## config.mk

```make
export PLATFORM = asap7
export DESIGN_NAME = spi_protocol_monitor_flat
export DESIGN_NICKNAME = d
export VERILOG_FILES = /design/src/rtl/spi_protocol_monitor_if.sv /design/src/rtl/spi_protocol_monitor.sv /design/src/flat_wrapper.sv
export SDC_FILE = /design/constraint.sdc
export NUM_CORES = 1
export LEC_CHECK = 0
export BUFFER_PORTS_ARGS = -buffer_cell BUFx4_ASAP7_75t_R
export CORE_MARGIN = 2.5
export CORE_UTILIZATION = 61
export CORNER = BC
export DETAILED_ROUTE_END_ITERATION = 16
export PLACE_DENSITY = 0.86
export SYNTH_ARGS = -nofsm -noshare
export SYNTH_HDL_FRONTEND = slang
export SYNTH_SLANG_ARGS = --single-unit
```

## constraint.sdc

```tcl
# times in ps, capacitances in fF
create_clock -name clk -period 325 [get_ports clk]
set_clock_uncertainty 10 [all_clocks]
set_input_delay 0 -clock clk [delete_from_list [all_inputs] [get_ports clk]]
set_output_delay 0 -clock clk [all_outputs]
set_load 1 [all_outputs]
```

## src/rtl/spi_protocol_monitor_if.sv

```systemverilog
// SPI bus bundle shared by the driving agent and the passive protocol monitor.
interface spi_protocol_monitor_if #(
    parameter int unsigned NUM_SS = 1
);
    logic              sck;
    logic [NUM_SS-1:0] ss_n;
    logic              mosi;
    logic              miso;

    modport master (output sck, ss_n, mosi, input miso);
    modport slave  (input sck, ss_n, mosi, output miso);
    // Passive observer: sees every wire, drives none.
    modport mon    (input sck, ss_n, mosi, miso);
endinterface

```

## src/rtl/spi_protocol_monitor.sv

```systemverilog
// Passive SPI bus monitor: oversamples the bus on clk, reassembles words in all four
// SPI modes and records sticky protocol errors {stable,bitcount,multi_ss,cpol}.
// Optional feature macro: SPI_MON_MISO_CAPTURE_EN (capture MISO words as well as MOSI).
module spi_protocol_monitor #(
    parameter int unsigned DATA_W      = 8,
    parameter int unsigned NUM_SS      = 1,
    parameter int unsigned SYNC_STAGES = 2,
    parameter int unsigned CNT_W       = 16,
    localparam int unsigned SS_IDX_W   = (NUM_SS > 1) ? $clog2(NUM_SS) : 1
) (
    input  logic                    clk,
    input  logic                    rst_n,
    input  logic [1:0]              cfg_mode,
    input  logic                    cfg_lsb_first,
    input  logic                    err_clr,
    spi_protocol_monitor_if.mon     bus,
    output logic                    frame_valid,
    output logic [DATA_W-1:0]       frame_mosi,
    output logic [DATA_W-1:0]       frame_miso,
    output logic [SS_IDX_W-1:0]     frame_ss_idx,
    output logic [CNT_W-1:0]        frame_cnt,
    output logic [3:0]              err_flags,
    output logic                    busy
);
    localparam int unsigned BIT_W  = (DATA_W > 1) ? $clog2(DATA_W) : 1;
    localparam int unsigned WAIT_W = 2;

    typedef enum logic [1:0] {WAIT_IDLE, IDLE, ACTIVE, ERROR} state_e;

    logic [SYNC_STAGES-1:0]             sck_sync_q;
    logic [SYNC_STAGES-1:0][NUM_SS-1:0] ss_sync_q;
    logic [SYNC_STAGES-1:0]             mosi_sync_q;
    logic                               sck_s;
    logic [NUM_SS-1:0]                  ss_s;
    logic                               mosi_s;

    state_e                state_q, state_d;
    logic [WAIT_W-1:0]     wait_cnt_q, wait_cnt_d;
    logic                  sck_prev_q, mosi_prev_q;
    logic [1:0]            mode_q, mode_d;
    logic                  lsb_q, lsb_d;
    logic [SS_IDX_W-1:0]   sel_q, sel_d;
    logic [BIT_W-1:0]      bit_cnt_q, bit_cnt_d;
    logic [DATA_W-1:0]     mosi_sreg_q, mosi_sreg_d;
    logic                  frame_valid_q, frame_valid_d;
    logic [DATA_W-1:0]     frame_mosi_q, frame_mosi_d;
    logic [SS_IDX_W-1:0]   frame_ss_idx_q, frame_ss_idx_d;
    logic [CNT_W-1:0]      frame_cnt_q, frame_cnt_d;
    logic [3:0]            err_q, err_d;
    logic                  busy_q, busy_d;

    logic                  sample_c;
    logic [DATA_W-1:0]     mosi_word_c;

`ifdef SPI_MON_MISO_CAPTURE_EN
    logic [SYNC_STAGES-1:0] miso_sync_q;
    logic                   miso_s;
    logic [DATA_W-1:0]      miso_sreg_q, miso_sreg_d;
    logic [DATA_W-1:0]      frame_miso_q, frame_miso_d;
    logic [DATA_W-1:0]      miso_word_c;

    assign miso_s     = miso_sync_q[SYNC_STAGES-1];
    assign frame_miso = frame_miso_q;

    // MISO synchroniser and capture registers.
    always_ff @(posedge clk or negedge rst_n) begin
        if (!rst_n) begin
            miso_sync_q  <= '0;
            miso_sreg_q  <= '0;
            frame_miso_q <= '0;
        end else begin
            miso_sync_q  <= {miso_sync_q[SYNC_STAGES-2:0], bus.miso};
            miso_sreg_q  <= miso_sreg_d;
            frame_miso_q <= frame_miso_d;
        end
    end
`else
    logic unused_miso;
    assign unused_miso = bus.miso;
    assign frame_miso  = '0;
`endif

    assign sck_s  = sck_sync_q[SYNC_STAGES-1];
    assign ss_s   = ss_sync_q[SYNC_STAGES-1];
    assign mosi_s = mosi_sync_q[SYNC_STAGES-1];

    // Input synchronisers; selects reset inactive so the bus looks idle out of reset.
    always_ff @(posedge clk or negedge rst_n) begin
        if (!rst_n) begin
            sck_sync_q  <= '0;
            ss_sync_q   <= '1;
            mosi_sync_q <= '0;
        end else begin
            sck_sync_q  <= {sck_sync_q[SYNC_STAGES-2:0], bus.sck};
            ss_sync_q   <= {ss_sync_q[SYNC_STAGES-2:0], bus.ss_n};
            mosi_sync_q <= {mosi_sync_q[SYNC_STAGES-2:0], bus.mosi};
        end
    end

    // FSM and datapath state register.
    always_ff @(posedge clk or negedge rst_n) begin
        if (!rst_n) begin
            state_q        <= WAIT_IDLE;
            wait_cnt_q     <= '0;
            sck_prev_q     <= 1'b0;
            mosi_prev_q    <= 1'b0;
            mode_q         <= '0;
            lsb_q          <= 1'b0;
            sel_q          <= '0;
            bit_cnt_q      <= '0;
            mosi_sreg_q    <= '0;
            frame_valid_q  <= 1'b0;
            frame_mosi_q   <= '0;
            frame_ss_idx_q <= '0;
            frame_cnt_q    <= '0;
            err_q          <= '0;
            busy_q         <= 1'b0;
        end else begin
            state_q        <= state_d;
            wait_cnt_q     <= wait_cnt_d;
            sck_prev_q     <= sck_s;
            mosi_prev_q    <= mosi_s;
            mode_q         <= mode_d;
            lsb_q          <= lsb_d;
            sel_q          <= sel_d;
            bit_cnt_q      <= bit_cnt_d;
            mosi_sreg_q    <= mosi_sreg_d;
            frame_valid_q  <= frame_valid_d;
            frame_mosi_q   <= frame_mosi_d;
            frame_ss_idx_q <= frame_ss_idx_d;
            frame_cnt_q    <= frame_cnt_d;
            err_q          <= err_d;
            busy_q         <= busy_d;
        end
    end

    // Sample-edge detection relative to the latched mode, and next word candidates.
    always_comb begin
        sample_c    = 1'b0;
        if (mode_q[0]) sample_c = (sck_prev_q != mode_q[1]) && (sck_s == mode_q[1]);
        else           sample_c = (sck_prev_q == mode_q[1]) && (sck_s != mode_q[1]);
        mosi_word_c = lsb_q ? {mosi_s, mosi_sreg_q[DATA_W-1:1]}
                            : {mosi_sreg_q[DATA_W-2:0], mosi_s};
`ifdef SPI_MON_MISO_CAPTURE_EN
        miso_word_c = lsb_q ? {miso_s, miso_sreg_q[DATA_W-1:1]}
                            : {miso_sreg_q[DATA_W-2:0], miso_s};
`endif
    end

    // Next-state, frame assembly and error-flag logic.
    always_comb begin
        int unsigned         num_low;
        logic [SS_IDX_W-1:0] low_idx;
        logic                others_low;
        logic                sel_high;
        logic [3:0]          new_err;

        state_d        = state_q;
        wait_cnt_d     = wait_cnt_q;
        mode_d         = mode_q;
        lsb_d          = lsb_q;
        sel_d          = sel_q;
        bit_cnt_d      = bit_cnt_q;
        mosi_sreg_d    = mosi_sreg_q;
        frame_valid_d  = 1'b0;
        frame_mosi_d   = frame_mosi_q;
        frame_ss_idx_d = frame_ss_idx_q;
        frame_cnt_d    = frame_cnt_q;
        new_err        = '0;
        num_low        = 0;
        low_idx        = '0;
        others_low     = 1'b0;
        sel_high       = 1'b1;
`ifdef SPI_MON_MISO_CAPTURE_EN
        miso_sreg_d    = miso_sreg_q;
        frame_miso_d   = frame_miso_q;
`endif

        for (int i = 0; i < int'(NUM_SS); i++) begin
            if (!ss_s[i]) begin
                num_low = num_low + 1;
                low_idx = SS_IDX_W'(i);
                if (SS_IDX_W'(i) != sel_q) others_low = 1'b1;
            end
            if (SS_IDX_W'(i) == sel_q) sel_high = ss_s[i];
        end

        case (state_q)
            // Hold off until the synchroniser has flushed real pin values, then
            // wait for a fully idle bus so a frame in flight at reset is ignored.
            WAIT_IDLE: begin
                if (wait_cnt_q < WAIT_W'(SYNC_STAGES)) wait_cnt_d = wait_cnt_q + 1'b1;
                else if (&ss_s)                          state_d    = IDLE;
            end
            IDLE: begin
                if (num_low == 1) begin
                    state_d   = ACTIVE;
                    mode_d    = cfg_mode;
                    lsb_d     = cfg_lsb_first;
                    sel_d     = low_idx;
                    bit_cnt_d = '0;
                    if (sck_s != cfg_mode[1]) new_err[0] = 1'b1;
                end else if (num_low > 1) begin
                    state_d    = ERROR;
                    new_err[1] = 1'b1;
                end
            end
            ACTIVE: begin
                if (others_low) begin
                    state_d    = ERROR;
                    new_err[1] = 1'b1;
                end else if (sel_high) begin
                    if (bit_cnt_q != '0) new_err[2] = 1'b1;
                    bit_cnt_d = '0;
                    state_d   = IDLE;
                end else if (sample_c) begin
                    if (mosi_s != mosi_prev_q) new_err[3] = 1'b1;
                    mosi_sreg_d = mosi_word_c;
`ifdef SPI_MON_MISO_CAPTURE_EN
                    miso_sreg_d = miso_word_c;
`endif
                    if (bit_cnt_q == BIT_W'(DATA_W - 1)) begin
                        bit_cnt_d      = '0;
                        frame_valid_d  = 1'b1;
                        frame_mosi_d   = mosi_word_c;
                        frame_ss_idx_d = sel_q;
                        if (frame_cnt_q != '1) frame_cnt_d = frame_cnt_q + 1'b1;
`ifdef SPI_MON_MISO_CAPTURE_EN
                        frame_miso_d   = miso_word_c;
`endif
                    end else begin
                        bit_cnt_d = bit_cnt_q + 1'b1;
                    end
                end
            end
            ERROR: begin
                if (&ss_s) state_d = IDLE;
            end
            default: state_d = WAIT_IDLE;
        endcase

        // A clear in the same cycle as a new error keeps the new flag.
        err_d  = (err_clr ? 4'b0000 : err_q) | new_err;
        busy_d = (state_d == ACTIVE);
    end

    assign frame_valid  = frame_valid_q;
    assign frame_mosi   = frame_mosi_q;
    assign frame_ss_idx = frame_ss_idx_q;
    assign frame_cnt    = frame_cnt_q;
    assign err_flags    = err_q;
    assign busy         = busy_q;
endmodule

```

## src/flat_wrapper.sv

```systemverilog
// flat-port wrapper written by rule: the top's interface ports become plain ports
module spi_protocol_monitor_flat 
#(
    parameter int unsigned DATA_W      = 8,
    parameter int unsigned NUM_SS      = 1,
    parameter int unsigned SYNC_STAGES = 2,
    parameter int unsigned CNT_W       = 16,
    localparam int unsigned SS_IDX_W   = (NUM_SS > 1) ? $clog2(NUM_SS) : 1
)
  (clk, rst_n, cfg_mode, cfg_lsb_first, err_clr, frame_valid, frame_mosi, frame_miso, frame_ss_idx, frame_cnt, err_flags, busy, bus_sck, bus_ss_n, bus_mosi, bus_miso);
  spi_protocol_monitor_if #(.NUM_SS(NUM_SS)) bus_i ();
  input  logic clk;
  input  logic rst_n;
  input  logic [1:0] cfg_mode;
  input  logic cfg_lsb_first;
  input  logic err_clr;
  output logic frame_valid;
  output logic [DATA_W-1:0] frame_mosi;
  output logic [DATA_W-1:0] frame_miso;
  output logic [SS_IDX_W-1:0] frame_ss_idx;
  output logic [CNT_W-1:0] frame_cnt;
  output logic [3:0] err_flags;
  output logic busy;
  input wire logic [$bits(bus_i.sck)-1:0] bus_sck;
  input wire logic [$bits(bus_i.ss_n)-1:0] bus_ss_n;
  input wire logic [$bits(bus_i.mosi)-1:0] bus_mosi;
  input wire logic [$bits(bus_i.miso)-1:0] bus_miso;
  assign bus_i.sck = bus_sck;
  assign bus_i.ss_n = bus_ss_n;
  assign bus_i.mosi = bus_mosi;
  assign bus_i.miso = bus_miso;
  spi_protocol_monitor #(.DATA_W(DATA_W), .NUM_SS(NUM_SS), .SYNC_STAGES(SYNC_STAGES), .CNT_W(CNT_W)) u_core (.clk(clk), .rst_n(rst_n), .cfg_mode(cfg_mode), .cfg_lsb_first(cfg_lsb_first), .err_clr(err_clr), .bus(bus_i), .frame_valid(frame_valid), .frame_mosi(frame_mosi), .frame_miso(frame_miso), .frame_ss_idx(frame_ss_idx), .frame_cnt(frame_cnt), .err_flags(err_flags), .busy(busy));
endmodule
```

# ---- After elaboration in Yosys (flattened, before gate mapping)
# Index checks and enable logic that the tools add are counted.
dict set report totals {
  register_bits 56
  in_bits 10
  out_inout_bits 39
  elab_cells 81
}
dict set report classes {
  addsub 3
  n_lt_le_gt_ge 2
  eq_ne 15
  muxes 30
  bitwise 2
  n_reduce_logical 12
}
# op n
set ops {}
lappend ops {{32-bit by 1-bit equality test with 1-bit output (second input constant)} 1}
lappend ops {{32-bit by 1-bit > comparator with 1-bit output (second input constant)} 1}
lappend ops {{1-bit two-way mux} 17}
lappend ops {{16-bit by 1-bit adder with 16-bit output (second input constant)} 1}
lappend ops {{16-bit != test (second input constant)} 1}
lappend ops {{3-bit two-way mux} 4}
lappend ops {{2-bit two-way mux} 5}
lappend ops {{8-bit two-way mux} 1}
lappend ops {{2-bit equality test (second input constant)} 3}
lappend ops {{2-bit case mux with 3 select lines} 1}
lappend ops {{3-bit case mux with 2 select lines} 1}
lappend ops {{3-bit AND reduction} 2}
lappend ops {{5-bit AND reduction} 1}
lappend ops {{4-bit two-way mux} 1}
lappend ops {{1-bit != test} 4}
lappend ops {{4-bit OR} 1}
lappend ops {{2-bit AND reduction} 2}
lappend ops {{4-bit AND reduction} 1}
lappend ops {{3-bit by 1-bit adder with 3-bit output (second input constant)} 1}
lappend ops {{3-bit equality test (second input constant)} 1}
lappend ops {{3-bit by 1-bit != test with 1-bit output (second input constant)} 1}
lappend ops {{3-bit nonzero test} 1}
lappend ops {{2-bit by 1-bit adder with 2-bit output (second input constant)} 1}
lappend ops {{1-bit equality test} 2}
lappend ops {{8 further kinds} 9}

# ---- Depth between registers and ports, before layout
# Gate-level depths: netlist of run 1.
dict set report depth {
  depth_word 7
  ltp_mapped 8
  ltp_nobuf 5
}

# ---- Worst setup path after synthesis of run 1
# Ideal clock, no wire load.
dict set report synth_timing {
  path_kind {register -> register}
  start {reg u_core.frame_cnt_q[0], in the netlist u_core.frame_cnt[0]}
  end {reg u_core.frame_cnt_q[15], in the netlist u_core.frame_cnt[15]}
  setup_ps 15.3
  t_arrival_ps 194.1
  required_ps 299.7
  slack_ps 105.6
  stages_incl_launch_ff 6
  path_buffers 0
  period_less_slack_ps 219.4
  path_cell_list {DFFASRHQNx1 OR4x1 OR4x1 OR2x2 OR5x1 OAI21x1}
}
dict set report synth_via {
  elab_chain_len 2
  elab_cells_between_ends 3
  classes_between {1 x add/sub; 1 x eq/ne; 1 x reduce/logical}
}
# element line
set synth_rtl {}
lappend synth_rtl {{start: declaration} spi_protocol_monitor.sv:48} ;# logic [CNT_W-1:0] frame_cnt_q, frame_cnt_d;
lappend synth_rtl {{start signal: assignment} spi_protocol_monitor.sv:131} ;# frame_cnt_q <= frame_cnt_d;
lappend synth_rtl {{parallel branches: the longest is 2 deep, another holds 16-bit by 1-bit adder with 16-bit output} -}
# Several ways; the timed one is not identified.
# A chain may end at the register's enable or synchronous reset.

# ---- Final worst setup path of run 1
dict set report layout_timing {
  start {reg u_core.mode_q[1]}
  end {reg u_core.frame_cnt_q[3], in the netlist u_core.frame_cnt[3]}
}
dict set report layout_via {
  elab_chain_len 4
  elab_cells_between_ends 8
  classes_between {4 x eq/ne; 1 x mux; 3 x reduce/logical}
}
# element line
set layout_rtl {}
lappend layout_rtl {{start: declaration} spi_protocol_monitor.sv:40} ;# logic [1:0] mode_q, mode_d;
lappend layout_rtl {{start signal: assignment} spi_protocol_monitor.sv:123} ;# mode_q <= mode_d;
lappend layout_rtl {{1-bit equality test (tied with other cells)} spi_protocol_monitor.sv:141} ;# else sample_c = (sck_prev_q == mode_q[1]) && (sck_s != mode_q[1]);
lappend layout_rtl {{1-bit logical AND, on equally long branches} {spi_protocol_monitor.sv:141, spi_protocol_monitor.sv:140}}
lappend layout_rtl {{1-bit two-way mux (*)} spi_protocol_monitor.sv:140} ;# if (mode_q[0]) sample_c = (sck_prev_q != mode_q[1]) && (sck_s == mode_q[1]);
lappend layout_rtl {{5-bit AND reduction (no source line) (*)} -}
# Every way passes the cells marked *; elsewhere a longest branch is shown, timed or not.

==> impl_metrics.tcl, run 1 <==
set metrics [dict create \
    setup_viol 0 \
    layout_min_cycle_time_ps 247 \
    cts_setup_buffers 0 \
    tightestPinTransition_ps 181 \
    cts.clk_slew.worst_paths_ps 36 \
    regArea_um2 21.2 \
    vias_per_cell 5.91 \
    use_m3 0.118 \
    hold_buffers 36 \
    r2r-end "u_core.frame_cnt[3]" \
    ir_drop_mv 4.10 \
    drt_iter0_drc 81 \
    drv_slew 0 \
    crit_buf_inv 0 \
    cts_buffers 5 \
    die_area_um2 169 \
    syn_to_final_growth_pct 27.0 \
    m4_usage 0.0279 \
    ys.flop_type "DFFASRHQNx1" \
    wl_per_cell_um 1.63 \
    cts_buffer_depth 2 \
    startpoint_type "flop" \
    cp-end-kind "flop" \
    slew-limit-headroom 0.434 \
    grt.overflow.total 0 \
    drc 0 \
    coreArea_um2 60.0 \
    final_cell_mix "DFFASRHQNx1, TIEHIx1, INVx1" \
    power.total_uw 563 \
    syn-cell-area_um2 39.2 \
    cts-resized-gates 0 \
    nets 399 \
    yosysWarnings 1 \
    crit_family "simple AND/OR/NAND/NOR gates" \
    outcome "finished, final reports clean" \
    maxCapViolCount 0 \
    crit_type "flop to flop" \
    holdWs_ps 1.80 \
    r2r_cells 5 \
    ys_seq_area_frac 0.541 \
    cp.required_ps 345 \
    use_m2 0.106 \
    cp_max_fo 24 \
    track_usage 0.0547 \
    hold_path_class "input pin to async pin" \
    path_common_cell "XNOR2x2" \
    grt_pass1_vias 2585 \
    fin_crit_sh 0.759 \
    top_usage_layer "M3" \
    die_h_um 13.0 \
    insertedDiodeCount 0 \
    initial_core_util 0.653 \
    vias 2637 \
    fin_util 0.829 \
    syn_avg_cell_area_um2 0.150 \
    rrSetupSlack_ps 78 \
    clkSinkCount 56 \
    async_reset_ff_frac 1.00 \
    slowest_stage "DFFASRHQNx1" \
    grt_pass1_wl_um 1210 \
    hold_viol 0 \
    clock_latency_ps 43 \
    cp.arrival_ps 266 \
    drt_wl_total_um 728 \
    fillers 283 \
    drive_gt1_frac 0.331 \
    crit_chain "XNOR2x2 -> OR3x1 -> AO21x2 -> OR5x1 -> XNOR2x2" \
    cts_tree "done" \
    yosysUniqueCellTypes 31 \
    ant_nets 0 \
    syn_inst 262 \
    cts_root_buf "BUFx2" \
    synth-seq-cells 56 \
    htree_levels 2 \
    multiInputGateArea_um2 14.4 \
    p_leak_uw 0.0238 \
    gp_congestion 0.559 \
    slowest_delay_ps 52 \
    firstDrtPassIters 4 \
    ioPinCount 49 \
    timing.fmax_mhz 4050 \
    powerDensity_mw_per_mm2 11300 \
    place_hpwl_um 543 \
    portBuffers 38 \
    setup_tns_ps 0 \
    num_rows 28 \
    grt_max_degree 57 \
    dieWidth_um 13.0 \
    rsz0062_at_grt "no" \
    rr_startpoint "u_core.mode_q[1]" \
]
## where the power goes
part,leakage (µW),internal [µW],switching (µW),total (µW)
Sequential,0.00600,216,38.2,254
Combinational,0.0170,85.4,67.3,153
Clock,0.000826,77.1,79.2,156
## Yosys cell counts (all sizes together), types with 2 or more instances
library cell	number	share of area
NAND2	22	0.049
AND2	12	0.027
INV	49	0.055
AND3	3	0.0067
OR5	2	0.0060
BUF	17	0.034
OR4	10	0.026
AOI21	2	0.0060
OAI22	2	0.0074
OA21	18	0.047
XNOR2	15	0.064
DFFASRHQN	56	0.54
AO21	18	0.041
OR2	4	0.0089
OAI21	7	0.021
NOR2	6	0.013
OR3	10	0.022
## cell families after synthesis
family                 synth area share
other                           0.00223
AND/OR/NAND/NOR                   0.169
buffers and inverters            0.0889
AO/OA/AOI/OAI                     0.131
flip-flops                        0.541
XOR/XNOR                         0.0677
## cell type report
type / instances / share of cell area
Timing Repair Buffer: 74 / 0.131
Inverter: 49 / 0.0434
Tie cell: 65 / 0.0571
Tap cell: 56 / 0.0328
Multi-Input combinational cell: 138 / 0.289
Clock buffer: 8 / 0.0202
Sequential cell: 56 / 0.426
## sequential cells by signal, summed over array words and instances (netlist names)
name and count:
u_core.mosi_prev_q 1, u_core.sck_sync_q 2, u_core.lsb_q 1, u_core.mode_q 2, u_core.err_flags 4, u_core.frame_cnt 16, u_core.frame_valid 1, u_core.busy 1
u_core.frame_mosi 8, u_core.mosi_sreg_q 8, u_core.wait_cnt_q 2, u_core.sck_prev_q 1, u_core.ss_s 1, u_core.ss_sync_q 1, u_core.bit_cnt_q 3, u_core.state_q 2
u_core.mosi_sync_q 2
## worst max path at each step
stage	to	cells after the start	slack (ps)	from
after detailed placement	u_core.frame_cnt[3]	5	88	u_core.mode_q[1]
after global routing	u_core.frame_cnt[3]	5	73	u_core.mode_q[1]
final	u_core.frame_cnt[3]	5	78	u_core.mode_q[1]
after floorplan	u_core.frame_cnt[15]	5	106	u_core.frame_cnt[0]
after global placement	u_core.frame_cnt[3]	5	89	u_core.mode_q[1]
after CTS	u_core.frame_cnt[3]	5	81	u_core.mode_q[1]
## layer usage
metal / wire, µm / share of wire
M7: 0 / 0
M6: 0 / 0
M5: 26 / 0.036
M4: 88 / 0.12
M3: 387 / 0.53
M2: 226 / 0.31
## tightest hold or removal path, stage by stage
cell and delay, ps:
BUFx2 10, BUFx4 16, BUFx2 66
## through the flow
step                cell area [µm²]  setup WS (ps)  cells
finish                         49.8           78.4    446
global route                   49.8           73.0    446
CTS                            49.8           80.7    446
detailed placement             46.1           87.9    402
global placement               46.1           89.2    402
floorplan                      42.0            106    325
No activity file was read; power rests on OpenSTA's default activity.
==> run 2, diff against run 1 <==
CORE_UTILIZATION = 51   (was 61)
PLACE_DENSITY = 0.77   (was 0.86)
clock period = 220 ps   (was 325 ps; I/O delays follow)
==> run 2 against run 1 <==
- the flow now finishes with violations (negative setup slack)
- largest cell class unchanged
- cell count increased by 6.5%
- highest routed layer unchanged
- utilization decreased by 12 points
- non-clock buffer count increased by 23
==> impl_metrics.tcl, run 2 (synthesized netlist as in run 1, its figures left out) <==
set metrics [dict create \
    outcome "finished, violations left" \
    violations "negative setup slack" \
    timing.fmax_mhz 4520 \
    portBuffers 38 \
    startpoint_type "flop" \
    syn_to_final_growth_pct 32.4 \
    grt_pass1_wl_um 1220 \
    setup_slack_ps -1.12 \
    cp_max_fo 6 \
    cts_buffers 5 \
    drc 0 \
    powerDensity_mw_per_mm2 15500 \
    grt_pass1_vias 2547 \
    cts_root_buf "BUFx2" \
    nets 423 \
    ioPinCount 49 \
    cts_tree "done" \
    final_cell_mix "DFFASRHQNx1, TIEHIx1, INVx1" \
    firstDrtPassIters 3 \
    hold_viol 0 \
    clock_latency_ps 43 \
    crit_type "flop to flop" \
    vias_per_cell 5.65 \
    htree_levels 2 \
    ir_drop_mv 4.75 \
    layout_min_cycle_time_ps 221 \
    coreArea_um2 72.8 \
    drv_slew 0 \
    regArea_um2 21.2 \
    vias 2682 \
    cp-end-kind "flop" \
    tightestPinTransition_ps 189 \
    die_area_um2 190 \
    wl_per_cell_um 1.55 \
    cts_buffer_depth 2 \
    grt.overflow.total 0 \
    gp_congestion 0.524 \
    drt_wl_total_um 737 \
    largest_register_ffs 16 \
    insertedDiodeCount 0 \
    ant_nets 0 \
    cts.clk_slew.worst_paths_ps 35 \
    num_rows 31 \
    drt_iter0_drc 79 \
    setup_viol 1 \
    setup_tns_ps -1.12 \
    hold_path_class "input pin to flop" \
    rsz0062_at_grt "yes" \
    place_hpwl_um 543 \
    cp.arrival_ps 239 \
    multiInputGateArea_um2 14.5 \
    fin_crit_sh 1.01 \
    slew-limit-headroom 0.409 \
    maxCapViolCount 0 \
    dieWidth_um 13.8 \
    initial_core_util 0.539 \
    drive_gt1_frac 0.368 \
    holdWs_ps 4.70 \
    grt_max_degree 57 \
    clkSinkCount 56 \
    track_usage 0.0483 \
    p_leak_uw 0.0270 \
    die_h_um 13.8 \
    cp.required_ps 238 \
    fillers 401 \
]
-- run 2: timing repair --
item,in CTS,in global routing
pin swaps,1,7
hold endpoints to repair,66,1
hold buffers,34,1
endpoints found under the setup margin,13,14
gates cloned,1,0
resized for setup,1,1
setup buffers,4,1
-- run 2: path summary, 6_finish.rpt --
| check | startpoint | cells after the start | end | slack, ps |
|---|---|---|---|---|
| setup / recovery | u_core.mode_q[0] | 6 | u_core.frame_cnt[9] | -1 |
| hold / removal | err_clr | 6 | u_core.err_flags[2] | 5 |
| setup reg to reg | u_core.mode_q[0] | 6 | u_core.frame_cnt[9] | -1 |
| hold reg to reg | u_core.sck_sync_q[0] | 1 | u_core.sck_sync_q[1] | 18 |
| max in group asynchronous | rst_n | 3 | u_core.ss_sync_q[0] | 121 |
| min in group asynchronous | rst_n | 3 | u_core.frame_cnt[5] | 7 |
-- run 2: area by class of cell --
cell class,instances,share of cell area
Sequential cell,56,0.409
Multi-Input combinational cell,139,0.279
Timing Repair Buffer,97,0.167
Tie cell,65,0.0548
Inverter,49,0.0418
Tap cell,62,0.0348
Clock buffer,7,0.0138
-- run 2: routing by layer --
| metal | track usage | vias up | wire length (µm) |
|---|---|---|---|
| M4 | 0.0220 | 38 | 63 |
| M6 | 0 | 0 | 0 |
| M2 | 0.0925 | 1460 | 246 |
| M5 | 0.0132 | 0 | 29 |
| M1 | - | 1047 | - |
| M3 | 0.106 | 137 | 397 |
| M7 | 0 | - | 0 |
-- run 2: through the flow --
| step | std cells | instance area (µm²) | utilization | power (µW) | worst slack (ps) |
|---|---|---|---|---|---|
| after global routing | 475 | 51.9 | 0.713 | 835 | -5.13 |
| final | 475 | 51.9 | 0.713 | 804 | -1.12 |
| after floorplan | 325 | 42.0 | - | 562 | 0.608 |
| after detailed placement | 427 | 48.0 | 0.660 | 609 | -3.27 |
| after CTS | 473 | 51.7 | 0.711 | 804 | 1.75 |
| after global placement | 427 | 48.0 | 0.660 | 606 | -0.238 |
-- run 2: power by group --
group          switching [µW]  internal, µW
Sequential               40.3           319
Clock                     111          72.2
Combinational             120           141
Total                     271           532
-- run 2: worst max-delay path: stages (launching register included) --
cell and delay, ps:
DFFASRHQNx1 49, XNOR2x2 29, OR3x2 30, AO21x2 28, BUFx6f 16, OR4x1 32
XNOR2x1 10
==> run 3, diff against run 2 <==
SETUP_SLACK_MARGIN = 5.0   (was not set)
==> run 3 against run 2 <==
- the flow finishes with violations (negative hold slack)
- clock power rose by 9%
- clock-buffer cell count down 1
- design area increased by 0.31%
- wire length up 3.3%
- die area unchanged
- via count is 1.0% higher
- register-to-register slack gained 10 ps
- first-iteration DRC count rose by 1.3%
==> impl_metrics.tcl, run 3 (synthesized netlist as in run 1, its figures left out) <==
set metrics [dict create \
    hold_viol 2 \
    portBuffers 38 \
    largest_register_ffs 16 \
    slew-limit-headroom 0.396 \
    coreArea_um2 72.8 \
    cts_buffer_depth 2 \
    holdWs_ps -0.763 \
    cts_root_buf "BUFx2" \
    outcome "finished, violations left" \
    final-instance-count-excl-fill 476 \
    die_area_um2 190 \
    vias 2709 \
    setup_tns_ps 0 \
    wl_per_cell_um 1.60 \
    fin_util 0.716 \
    place_inst 425 \
    cp-startpoint "u_core.frame_cnt[5]" \
    grt_max_degree 57 \
    firstDrtPassIters 4 \
    power.total_uw 817 \
    final_cell_mix "DFFASRHQNx1, TIEHIx1, INVx1" \
    cp.arrival_ps 234 \
    tightestPinTransition_ps 193 \
    nets 423 \
    cp-end-kind "flop" \
    place_ws_ps 3.78 \
    grt_pass1_wl_um 1240 \
    grt_pass1_vias 2608 \
    die_h_um 13.8 \
    setup_viol 0 \
    htree_levels 2 \
    drive_gt1_frac 0.374 \
    drv_slew 0 \
    drc 0 \
    track_usage 0.0485 \
    initial_core_util 0.539 \
    setup_slack_ps 8.88 \
    violations "negative hold slack" \
    clkSinkCount 56 \
    rsz0062_at_grt "no" \
    crit_type "flop to flop" \
    grt.overflow.total 0 \
    vias_per_cell 5.69 \
    drt_iter0_drc 80 \
    cp_max_fo 9 \
    dieWidth_um 13.8 \
    insertedDiodeCount 0 \
    cp.required_ps 243 \
    timing.fmax_mhz 4740 \
    p_leak_uw 0.0272 \
    rr_startpoint "u_core.frame_cnt[5]" \
    clock_latency_ps 45 \
    ir_drop_mv 5.93 \
    fin_crit_sh 0.960 \
    syn_to_final_growth_pct 32.8 \
    powerDensity_mw_per_mm2 15700 \
    drt_wl_total_um 761 \
    cts.clk_slew.worst_paths_ps 37 \
    num_rows 31 \
    gp_congestion 0.571 \
    place_hpwl_um 555 \
    hold_path_class "input pin to async pin" \
    cts_tree "done" \
    ant_nets 0 \
    cts_buffers 5 \
    layout_min_cycle_time_ps 211 \
    ioPinCount 49 \
    startpoint_type "flop" \
    maxCapViolCount 0 \
]
run 3: changes by cell type in the layout (fill, tap and decap cells not counted), moves of 2 or more:
cell	delta
AO21x1	-2
AO21x2	+2
BUFx3	-2
BUFx8	-2
INVx5	+2
run 3: metal layers:
| layer | vias up | global-route usage | wire length, µm |
|---|---|---|---|
| M1 | 1047 | - | - |
| M7 | - | 0 | 0 |
| M5 | 0 | 0.0127 | 28 |
| M4 | 43 | 0.0220 | 66 |
| M2 | 1486 | 0.0889 | 242 |
| M6 | 0 | 0 | 0 |
| M3 | 133 | 0.110 | 423 |
run 3: final cells by class:
| type | count | area (µm²) |
|---|---|---|
| Sequential cell | 56 | 21.2 |
| Tap cell | 62 | 1.81 |
| Multi-Input combinational cell | 139 | 14.6 |
| Timing Repair Buffer | 97 | 8.66 |
| Fill cell | 388 | 20.7 |
| Clock inverter | 2 | 0.204 |
| Inverter | 49 | 2.16 |
| Clock buffer | 6 | 0.598 |
| Tie cell | 65 | 2.84 |
run 3: path summary, 6_finish.rpt:
check,endpoint,slack (ps),cells after the start
max,u_core.frame_cnt[3],9,6
max in group asynchronous,u_core.ss_s,120,3
min in group clk,u_core.err_flags[2],4,6
min,u_core.frame_cnt[7],-0.8,3
min reg2reg,u_core.mosi_sync_q[1],22,1
max reg2reg,u_core.frame_cnt[3],9,6
run 3: critical path, cell delays in order, from the launching register on:
cell	delay, ps
DFFASRHQNx1	51
OR4x1	31
OR4x1	31
BUFx3	17
NOR2x2	15
OR5x1	22
XNOR2x2	21
run 3: stage by stage:
stage | hold WS, ps | cell area [µm²]
2_1_floorplan | -35.8 | 42.0
3_3_place_gp | -3.70 | 47.9
3_5_place_dp | -3.66 | 47.9
4_1_cts | 2.54 | 51.3
5_1_grt | 2.39 | 52.1
6_report | -0.763 | 52.1
run 3: what timing repair did:
action	4_1_cts	5_1_grt
setup endpoints to repair	11	29
resized for setup	0	5
setup buffers	0	5
gates cloned	1	2
hold buffers	35	0
hold endpoints to repair	66	0
pin swaps	0	5
run 3: power by group:
| part | switching (µW) | internal [µW] | total (µW) |
|---|---|---|---|
| logic | 120 | 139 | 259 |
| registers | 39.8 | 319 | 359 |
| clock network | 128 | 71.5 | 200 |
| total | 288 | 529 | 817 |
